### src/rtl/serial_subtractor.sv
// Bit-serial LSB-first unsigned subtractor: one full-subtractor cell plus a borrow flop,
// producing one difference bit per clock behind valid/ready handshakes on both sides.
module serial_subtractor #(
    parameter int WIDTH = 8
) (
    input  logic             clk,
    input  logic             rst_n,
    input  logic             in_valid,
    output logic             in_ready,
    input  logic [WIDTH-1:0] a,
    input  logic [WIDTH-1:0] b,
    output logic             out_valid,
    input  logic             out_ready,
    output logic [WIDTH-1:0] diff,
    output logic             borrow_out,
    output logic             zero,
    output logic             busy
);

    localparam int CW = $clog2(WIDTH);

    typedef enum logic [1:0] {
        IDLE,
        RUN,
        HOLD
    } state_t;

    state_t           state;
    state_t           state_next;
    logic [WIDTH-1:0] a_sr;
    logic [WIDTH-1:0] b_sr;
    logic [WIDTH-1:0] acc;
    logic [WIDTH-1:0] acc_next;
    logic [CW-1:0]    cnt;
    logic             brw;
    logic             brw_next;
    logic             d;
    logic             last_bit;

    // Full-subtractor cell on the current LSBs; acc collects bits privately so the
    // visible result only changes when an operation completes.
    assign d        = a_sr[0] ^ b_sr[0] ^ brw;
    assign brw_next = (~a_sr[0] & b_sr[0]) | (~(a_sr[0] ^ b_sr[0]) & brw);
    assign acc_next = {d, acc[WIDTH-1:1]};
    assign last_bit = (cnt == CW'(WIDTH - 1));

    assign in_ready  = (state == IDLE);
    assign busy      = (state == RUN);
    assign out_valid = (state == HOLD);

    always_ff @(posedge clk or negedge rst_n) begin
        if (!rst_n) begin
            state <= IDLE;
        end else begin
            state <= state_next;
        end
    end

    always_comb begin
        state_next = state;
        case (state)
            IDLE: if (in_valid)  state_next = RUN;
            RUN:  if (last_bit)  state_next = HOLD;
            HOLD: if (out_ready) state_next = IDLE;
            default:             state_next = IDLE;
        endcase
    end

    always_ff @(posedge clk or negedge rst_n) begin
        if (!rst_n) begin
            a_sr       <= '0;
            b_sr       <= '0;
            acc        <= '0;
            cnt        <= '0;
            brw        <= 1'b0;
            diff       <= '0;
            borrow_out <= 1'b0;
            zero       <= 1'b0;
        end else begin
            case (state)
                IDLE: begin
                    if (in_valid) begin
                        a_sr <= a;
                        b_sr <= b;
                        acc  <= '0;
                        cnt  <= '0;
                        brw  <= 1'b0;
                    end
                end
                RUN: begin
                    a_sr <= a_sr >> 1;
                    b_sr <= b_sr >> 1;
                    acc  <= acc_next;
                    brw  <= brw_next;
                    cnt  <= cnt + CW'(1);
                    if (last_bit) begin
                        diff       <= acc_next;
                        borrow_out <= brw_next;
                        zero       <= (acc_next == '0);
                    end
                end
                default: ;
            endcase
        end
    end

endmodule

### config.mk
export PLATFORM = asap7
export DESIGN_NAME = serial_subtractor
export DESIGN_NICKNAME = d
export VERILOG_FILES = /design/src/rtl/serial_subtractor.sv
export SDC_FILE = /design/constraint.sdc
export NUM_CORES = 1
export LEC_CHECK = 0
export ABC_CLOCK_PERIOD_IN_PS = 297
export BUFFER_PORTS_ARGS = -buffer_cell BUFx2_ASAP7_75t_R
export CAP_MARGIN = 20
export CORE_AREA = 1 1 9.2 9.4
export CORNER = BC
export DETAILED_ROUTE_END_ITERATION = 6
export DIE_AREA = 0 0 10.2 10.4
export PLACE_DENSITY = 0.62
export SLEW_MARGIN = 25
export SYNTH_ARGS = -nofsm -noshare
export SYNTH_HDL_FRONTEND = slang
export SYNTH_SLANG_ARGS = --single-unit
### constraint.sdc
# times in ps, capacitances in fF
create_clock -name clk -period 297 [get_ports clk]
set_input_delay 0 -clock clk [delete_from_list [all_inputs] [get_ports clk]]
set_output_delay 0 -clock clk [all_outputs]
set_load 0.5 [all_outputs]
==> metrics.md, run 1 <==
| Metric | Value |
|---|---|
| Failing checks | `negative hold slack` |
| Arrival time at the worst endpoint | `about 230 ps` |
| Most common cell after layout, fill and taps aside | `BUFx2` |
| Post-synthesis adder-cell area fraction | `less than 1%` |
| Remaining antenna violation count | `0` |
| DP Wirelength | `319 µm` |
| Grt ovf | `0` |
| Clock sinks | `39` |
| Setup crit start kind | `register` |
| Reg2reg path depth | `4` |
| Simple-gate share of the synthesized area | `between 10% and 20%` |
| Pint | `around 0.67 mW` |
| M3 Wirelength | `approximately 260 µm` |
| Total CTS buffers | `5` |
| Synthesized area | `between 20 and 30 µm²` |
| Clk slew on worst S/H paths | `around 28 ps` |
| Slew Limit Fails | `0` |
| Final wirelength | `496 µm` |
| Worst Path Max Fanout | `21` |
| Power per Cell Area | `29,200 mW/mm²` |
| Skew final | `3.52 ps` |
| Routed vias/inst | `between 5 and 6` |
| Fin nets | `about 310` |
| Initial Util | `between 40% and 50%` |
| CTS H-tree depth | `2` |
| CTS Root Cell | `BUFx2` |
| Most frequent cells in the layout | `74 x BUFx2, 39 x DFFASRHQNx1, 39 x TIEHIx1` |
| Crit path required time | `~320 ps` |
| Sequential area share after synthesis | `52.2%` |
| Die Wd | `10.2 µm` |
| Final number of setup-violating endpoints | `0` |
| Max clock buf depth | `2` |
| Routed length per instance | `between 1 and 1.5 µm` |
| First-pass GRT wire length | `about 860 µm` |
| Post-Syn Area per Cell | `around 0.15 µm²` |
| Kind of critical path | `reg2reg` |
| Share of cells above drive strength 1 | `40.8%` |
| Placer's final routability congestion estimate | `0.524` |
| Area delta synth->final | `29.0%` |
| Vias in the first global route | `between 2,000 and 2,500` |
| Largest net degree at the start of global routing | `40` |
| Static leakage | `16.0 nW` |
| DR iter-0 viols | `48` |
| Total Power | `about 1.1 mW` |
| Cts repair resizes | `0` |
| Drt drc | `0` |
| Sequential Power Share | `about two fifths` |
| Synth cell types | `29` |
| Post-synthesis sequential element count | `39` |
| GR Util All Layers | `6.24%` |
| Number of buffers added for setup after CTS | `0` |
| Clk Latency, worst-skew pair | `about 39 ps` |
| Main combinational cell family by area after synthesis | `compound AO/OA/AOI/OAI gates` |
| Part of the cycle the worst path needs | `68.8%` |
| CORE AREA | `about 66 µm²` |
| Clk network pwr share | `about an eighth` |
| Xor and xnor area share after synthesis | `0%` |
| Hold_buf cts | `37` |
| Cell Rows | `30` |
| Gate Count Post-Synth | `about 190` |
| Fmax | `around 4.9 GHz` |
| Worst-Margin Slew | `142 ps` |
| Die area | `about 110 µm²` |
| Filler cells | `around 360` |
| Outcome | `complete, but fails checks` |
| Final Hold Vio Count | `1` |
| Reg2Reg Launch Point | `state[1]` |
| Compound-Gate Fraction of Synth Area | `roughly 24%` |
| Switching Share | `between 30% and 40%` |
| Ant diodes | `0` |
| Max-slew headroom | `55.5%` |
| Switching Power | `around 0.4 mW` |
| Hold WC Path Type | `in2async` |
| Hold WS | `-3.01 ps` |
| Die H | `~10 µm` |
| Max Cap Viol | `0` |
| Warnings from Yosys | `1` |
| CP Capture Type | `register` |
| WL M2 | `roughly 170 µm` |
| IO Pins | `33` |
| 1st-pass router iterations | `3` |
| Comb power frac | `between 40% and 50%` |
| Post-layout min period | `204 ps` |
| Worst vdd ir | `slightly above 5 mV` |
| Setup Total Neg Slack | `0 ps` |
| PortBufs | `32` |
| RSZ-0062 raised after global routing | `false` |
| Via count | `2,027` |
| Setup slack, reg-to-reg | `93 ps` |
| Reg2reg end | `diff[1]` |
| Wire length on M4 | `around 42 µm` |
| CTS tree | `done` |
[registers in the layout, summed over array words and instances, names as in the netlist]
signal and cells:
a_sr 8, acc 7, b_sr 8, borrow_out 1
brw 1, cnt 3, diff 8, state 2
zero 1
[power by group through the flow]
stage / combinational, mW / clock, mW / sequential (mW)
after floorplan: 0.474 / 0 / 0.412
after global placement: 0.502 / 0 / 0.432
after detailed placement: 0.504 / 0 / 0.433
after CTS: 0.516 / 0.132 / 0.426
after global routing: 0.541 / 0.137 / 0.432
final: 0.512 / 0.130 / 0.425
[through the flow]
stage | hold WS, ps | setup slack, ps | area [µm²] | util (%) | std cells
after global placement | 21.7 | 101 | 33.0 | 50.0 | 307
after floorplan | -16.9 | 121 | 30.0 | - | 224
after detailed placement | 20.9 | 97.6 | 33.0 | 50.0 | 307
after global routing | 4.63 | 83.2 | 36.6 | 55.3 | 352
after CTS | 4.59 | 91.5 | 36.6 | 55.3 | 352
final | -3.01 | 92.5 | 36.6 | 55.3 | 352
[routing by layer]
metal	vias up	global-route usage, %	part of all wire (%)
M1	788	-	-
M3	88	13.1	53
M6	0	0	0
M4	22	2.75	8.5
M5	0	2.12	3.8
M7	-	0	0
M2	1129	12.5	35
[worst max-delay path: stages (launching register included)]
cell and delay [ps]:
DFFASRHQNx1 70, INVx2 43, NOR2x2 41, NAND2x1 16
OA21x2 17
[Yosys cell counts]
master | instances | area, µm²
AND2x2 | 4 | 0.350
AND3x1 | 3 | 0.262
AND4x1 | 2 | 0.204
AO21x1 | 5 | 0.437
AO21x2 | 2 | 0.204
AO32x1 | 1 | 0.117
AOI21x1 | 14 | 1.63
BUFx12f | 1 | 0.262
BUFx2 | 4 | 0.292
BUFx3 | 3 | 0.262
BUFx6f | 3 | 0.437
DFFASRHQNx1 | 39 | 14.8
FAx1 | 1 | 0.204
INVx1 | 32 | 1.40
INVx2 | 2 | 0.117
INVx5 | 1 | 0.102
NAND2x1 | 8 | 0.700
NAND2x2 | 1 | 0.146
NOR2x1 | 2 | 0.175
NOR2x2 | 1 | 0.146
OA211x2 | 14 | 1.63
OA21x2 | 13 | 1.33
OAI21x1 | 4 | 0.467
OAI22x1 | 7 | 1.02
OR2x2 | 1 | 0.0875
OR3x1 | 15 | 1.31
OR4x1 | 1 | 0.102
OR4x2 | 1 | 0.117
TIEHIx1 | 1 | 0.0437
[cell type report]
class / instances / area (µm²) / share of cell area (%)
clock buffer: 7 / 0.773 / 2.11
clock inverter: 1 / 0.0729 / 0.199
inverter: 35 / 1.62 / 4.43
multi-input combinational: 100 / 10.6 / 29.1
sequential: 39 / 14.8 / 40.4
tap: 60 / 1.75 / 4.79
tie: 39 / 1.71 / 4.67
timing repair buffer: 71 / 5.21 / 14.2
[worst max-delay path by stage]
stage,from,end,slack [ps],cells past startpoint
detailed placement,state[1],borrow_out,98,4
floorplan,b_sr[0],zero,121,6
global placement,state[1],diff[1],101,4
CTS,state[1],borrow_out,91,4
finish,state[1],diff[1],93,4
global route,state[1],diff[2],83,4
[logic make-up after synthesis]
| family | count (synthesis) |
|---|---|
| buffers and inverters | 46 |
| DFF | 39 |
| other | 1 |
| AOI/OAI and AO/OA | 60 |
| and+or+nand+nor | 39 |
| adders and majority gates | 1 |
Power figures use the tool's default switching activity.
==> run 2: changes to the inputs <==
Settings changed: ABC_CLOCK_PERIOD_IN_PS 297 to 180, PLACE_DENSITY 0.62 to 0.65.
Clock period 297 ps to 180 ps, I/O delays scaled along.
==> run 2 against run 1 <==
  * The run still ends with negative hold slack unresolved
  * Design area rose by 3.3%
  * Hold slack improved by 2.6 ps
  * Clock-buffer cell count rose by 1
  * Sequential power rose by 59%
  * Via count rose by 3.0%
  * Fmax rose by 14%
  * Critical endpoint is now zero
==> metrics.md, run 2 (synthesis results as in run 1) <==
| Metric | Value |
|---|---|
| Hold WS | `-0.404 ps` |
| Reg area | `around 15 µm²` |
| Layout Utilization | `between 50% and 60%` |
| Filler cells | `about 400` |
| CP Capture Type | `register` |
| CTS Root Cell | `BUFx2` |
| Worst-Margin Slew | `~130 ps` |
| Die H | `approximately 10 µm` |
| Placer's final routability congestion estimate | `just over 0.5` |
| Failing checks | `negative hold slack` |
| Initial Util | `42.9%` |
| Most common cell after layout, fill and taps aside | `BUFx2` |
| Max-slew headroom | `just under 60%` |
| Die Wd | `just over 10 µm` |
| Setup crit start kind | `register` |
| Reg2reg end | `zero` |
| Vias in the first global route | `slightly above 2,000` |
| Total CTS buffers | `5` |
| Slew Limit Fails | `0` |
| Worst Path Max Fanout | `3` |
| Arrival time at the worst endpoint | `just over 200 ps` |
| Power per Cell Area | `approximately 50,000 mW/mm²` |
| Outcome | `complete, but fails checks` |
| Ant diodes | `0` |
| Placed Cells | `approximately 320` |
| Fmax | `5.57 GHz` |
| Max clock buf depth | `2` |
| Share of cells above drive strength 1 | `43.7%` |
| CTS H-tree depth | `2` |
| Worst vdd ir | `slightly below 10 mV` |
| 1st-pass router iterations | `4` |
| Part of the cycle the worst path needs | `between 90% and 100%` |
| Reg2Reg Launch Point | `brw` |
| Max Cap Viol | `0` |
| Post-DP Area | `between 30 and 40 µm²` |
| GR Util All Layers | `approximately 6.3%` |
| Area delta synth->final | `33.2%` |
| Die area | `between 100 and 150 µm²` |
| Design area | `37.8 µm²` |
| Cell Rows | `30` |
| First-pass GRT wire length | `~870 µm` |
| Drt drc | `0` |
| PortBufs | `32` |
| DR iter-0 viols | `33` |
| Total Power | `1.89 mW` |
| Final Hold Vio Count | `4` |
| Crit path required time | `between 200 and 250 ps` |
| Setup slack, reg-to-reg | `0.4 ps` |
| Grt ovf | `0` |
| Static leakage | `17.2 nW` |
| Fin nets | `between 300 and 400` |
| Clk slew on worst S/H paths | `between 20 and 30 ps` |
| Most frequent cells in the layout | `73 x BUFx2, 39 x DFFASRHQNx1, 39 x TIEHIx1` |
| Clock sinks | `39` |
| Crit path capture | `zero` |
| Hold WC Path Type | `in2async` |
| CORE AREA | `around 66 µm²` |
| Skew final | `about 3.9 ps` |
| Layout Cells excl Fill | `approximately 360` |
| Clk Latency, worst-skew pair | `approximately 39 ps` |
| Final wirelength | `~490 µm` |
| Via count | `approximately 2,100` |
| Routed vias/inst | `between 5 and 6` |
| Reg2reg path depth | `7` |
| Post-layout min period | `around 180 ps` |
| Crit path from | `brw` |
| Largest regs | `a_sr x8, b_sr x8, diff x8` |
| RSZ-0062 raised after global routing | `true` |
| Remaining antenna violation count | `0` |
| CTS tree | `done` |
| Kind of critical path | `reg2reg` |
| Area of the multi-input gates | `~11 µm²` |
| IO Pins | `33` |
| DP Wirelength | `between 300 and 400 µm` |
| Routed length per instance | `1.36 µm` |
| Final number of setup-violating endpoints | `0` |
| Largest net degree at the start of global routing | `40` |
-- run 2: changes by cell type in the layout (fill, tap and decap cells not counted) --
cell / delta
BUFx6f: +1
BUFx2: -1
INVx3: -1
BUFx12: +2
BUFx8: -1
INVx1: -3
INVx2: +3
BUFx3: +10
-- run 2: critical path, cell delays in order (launching register included) --
cell,delay (ps)
DFFASRHQNx1,48
INVx2,9
FAx1,37
BUFx3,19
INVx2,5
AND4x1,22
AND3x1,18
AO21x2,12
-- run 2: what timing repair did --
action | in CTS | in global routing
pin swaps | 1 | 1
setup buffers | 3 | 0
resized for setup | 2 | 1
hold buffers | 36 | 0
endpoints found under the setup margin | 1 | 1
hold endpoints to repair | 58 | 0
-- run 2: cell type report --
type / count / share of cell area, %
inverter: 35 / 4.40
tie: 39 / 4.52
sequential: 39 / 39.2
timing repair buffer: 81 / 16.3
tap: 60 / 4.63
multi-input combinational: 100 / 28.2
clock buffer: 8 / 2.82
-- run 2: per-stage QoR --
stage,setup TNS (ps),setup slack (ps)
detailed placement,-0.417,-0.417
global route,-6.98,-6.98
global placement,0,1.48
CTS,0,0.128
finish,0,0.410
floorplan,0,4.35
-- run 2: where the power goes --
part	internal [mW]	switching (mW)
clock	0.150	0.109
combinational	0.504	0.448
sequential	0.555	0.122
-- run 2: per-layer routing --
metal	routed length, µm	vias up	track usage, %
M6	0	0	0
M2	181	1151	13.2
M3	245	103	12.8
M7	0	-	0
M4	43	25	2.16
M5	21	0	2.74
M1	-	808	-
-- run 2: worst min-delay path by stage --
stage / start / end / slack (ps) / depth (start not counted)
2_1_floorplan: rst_n / a_sr[0] / -17 / 0
3_3_place_gp: out_ready / state[1] / 20 / 3
3_5_place_dp: out_ready / state[1] / 21 / 3
4_1_cts: in_valid / acc[7] / 2 / 4
5_1_grt: in_valid / acc[7] / 2 / 4
6_report: rst_n / diff[0] / -0.4 / 3
==> run 3: changes to the inputs <==
Settings changed: CORE_AREA 1 1 9.2 9.4 to 1 1 8.7 8.9, DIE_AREA 0 0 10.2 10.4 to 0 0 9.7 9.9, PLACE_DENSITY 0.65 to 0.72.
==> run 3 against run 2 <==
  * Die area fell by 9.5%
  * Clock skew shrank 0.55 ps
  * Highest routed layer unchanged
  * Clock power down 18%
  * Register-to-register slack improved by 5 ps
  * Critical endpoint unchanged
  * Flip-flop and latch count unchanged
  * Via count fell by 0.34%
  * Worst setup slack better by 5.2 ps
  * Final cell count rose by 0.28%
  * The run now ends clean
  * Sequential power is essentially flat
  * Global-route usage increased by 0.68 points
  * Design area grew 0.23%
  * Utilization is 8.1 points higher
==> metrics.md, run 3 (synthesis results as in run 1) <==
| Metric | Value |
|---|---|
| Worst Path Max Fanout | `2` |
| Routed vias/inst | `approximately 5.7` |
| Sequential Power Share | `around 36%` |
| Clk network pwr share | `around 11%` |
| Remaining antenna violation count | `0` |
| Skew final | `approximately 3.4 ps` |
| Largest net degree at the start of global routing | `40` |
| Worst-Margin Slew | `129 ps` |
| Worst vdd ir | `between 10 and 15 mV` |
| 1st-pass router iterations | `3` |
| Hold WC Path Type | `in2async` |
| WL M2 | `around 180 µm` |
| RSZ-0062 raised after global routing | `false` |
| Largest regs | `a_sr x8, b_sr x8, diff x8` |
| Slew Limit Fails | `0` |
| Worst setup margin | `5.56 ps` |
| Area delta synth->final | `33.5%` |
| Fin nets | `approximately 330` |
| Cell Rows | `28` |
| Clk slew on worst S/H paths | `between 20 and 30 ps` |
| Max clock buf depth | `2` |
| Final number of setup-violating endpoints | `0` |
| Routed length per instance | `between 1 and 1.5 µm` |
| Max-slew headroom | `between 50% and 60%` |
| Post-layout min period | `174 ps` |
| First-pass GRT wire length | `873 µm` |
| IO Pins | `33` |
| Total CTS buffers | `5` |
| Reg2Reg Launch Point | `brw` |
| CP Capture Type | `register` |
| Drt drc | `0` |
| Part of the cycle the worst path needs | `between 90 and 100%` |
| Wire length on M4 | `approximately 42 µm` |
| Critical Path Slowest Stage Cell | `DFFASRHQNx1` |
| M3 Wirelength | `268 µm` |
| Crit path required time | `just over 200 ps` |
| Most common cell after layout, fill and taps aside | `BUFx2` |
| Die Wd | `slightly below 10 µm` |
| Via count | `around 2,100` |
| Placer's final routability congestion estimate | `about 0.53` |
| Reg area | `roughly 15 µm²` |
| CORE AREA | `a little under 60 µm²` |
| Ant diodes | `0` |
| Comb power frac | `between 50% and 60%` |
| Area of the multi-input gates | `between 10 and 15 µm²` |
| DP Wirelength | `345 µm` |
| Static leakage | `17.3 nW` |
| CTS Root Cell | `BUFx2` |
| Clk Latency, worst-skew pair | `between 30 and 40 ps` |
| Filler cells | `306` |
| CTS tree | `done` |
| Switching Power | `a little under 0.7 mW` |
| Hold WS | `~0.37 ps` |
| Initial Util | `approximately half` |
| Vias in the first global route | `roughly 2,000` |
| Pint | `~1.2 mW` |
| Critical Path Max Stage Delay | `about 50 ps` |
| Share of cells above drive strength 1 | `44.3%` |
| Power per Cell Area | `about 50,000 mW/mm²` |
| Final Hold Vio Count | `0` |
| CP bufs+invs | `2` |
| Die area | `around 96 µm²` |
| Kind of critical path | `reg2reg` |
| Switching Share | `between 30% and 40%` |
| Die H | `9.90 µm` |
| Placement Setup Slack | `-3.96 ps` |
| CTS H-tree depth | `2` |
| Layout Cells excl Fill | `roughly 360` |
| Fmax | `5.73 GHz` |
| PortBufs | `32` |
| Final wirelength | `roughly 510 µm` |
| Setup crit start kind | `register` |
| Cell Chain, Critical Path | `INVx2 -> FAx1 -> INVx1 -> AND4x1 -> AND3x1 -> AO21x2` |
| GR Util All Layers | `under 10%` |
| Grt ovf | `0` |
| Outcome | `finished clean` |
| DR iter-0 viols | `38` |
| Crit path from | `brw` |
| Largest delay share family, worst path | `flip-flops` |
| Most frequent cells in the layout | `73 x BUFx2, 39 x DFFASRHQNx1, 39 x TIEHIx1` |
| Clock sinks | `39` |
| Placed Cells | `~310` |
| Max Cap Viol | `0` |
| Arrival time at the worst endpoint | `just over 200 ps` |
## run 3: power by group through the flow
stage	registers (mW)	logic [mW]	clock network (mW)
3_3_place_gp	0.686	0.897	0
2_1_floorplan	0.680	0.782	0
5_1_grt	0.687	1.04	0.226
4_1_cts	0.677	0.960	0.216
3_5_place_dp	0.689	0.906	0
6_report	0.678	0.995	0.213
## run 3: cell type report
type	instances	share of cell area [%]
Tie cell	39	4.51
Clock inverter	1	0.193
Inverter	35	4.35
Sequential cell	39	39.1
Timing Repair Buffer	86	17.4
Tap cell	56	4.31
Multi-Input combinational cell	100	28.1
Clock buffer	7	2.04
## run 3: final timing paths
path | to | slack (ps) | cells after the start
hold / removal | b_sr[4] | 0.4 | 3
max in group asynchronous | diff[0] | 151 | 3
setup reg to reg | zero | 6 | 6
setup / recovery | zero | 6 | 6
min in group clk | acc[7] | 1 | 4
hold reg to reg | a_sr[1] | 39 | 1
## run 3: through the flow
stage / util [%] / total power [mW] / setup TNS (ps) / instance area, µm²
after floorplan: - / 1.46 / 0 / 30.0
final: 65.3 / 1.89 / 0 / 37.8
after global routing: 65.3 / 1.96 / 0 / 37.8
after global placement: 58.2 / 1.58 / -0.962 / 33.7
after CTS: 64.6 / 1.85 / 0 / 37.5
after detailed placement: 58.2 / 1.60 / -3.96 / 33.7
## run 3: metal layers
metal,track usage (%),up-vias,part of all wire (%)
M1,-,818,-
M2,13.2,1132,34
M3,15.5,106,52
M4,2.44,24,8.2
M5,2.73,0,4.9
M6,0,0,0
M7,0,-,0
## run 3: worst register-to-register path, delay by kind of cell (launching register included)
family / cells / stage delay [ps]
flops: 1 / 49
simple gates: 2 / 41
fa+ha+maj: 1 / 40
compound gates: 1 / 12
buf+inv: 2 / 22
## run 3: repair_timing
action,4_1_cts,5_1_grt
cloned,0,0
endpoints found under the hold margin,57,0
setup buffers,3,4
resized for setup,0,2
hold buffers,36,0
endpoints found under the setup margin,1,1
pin swaps,1,1
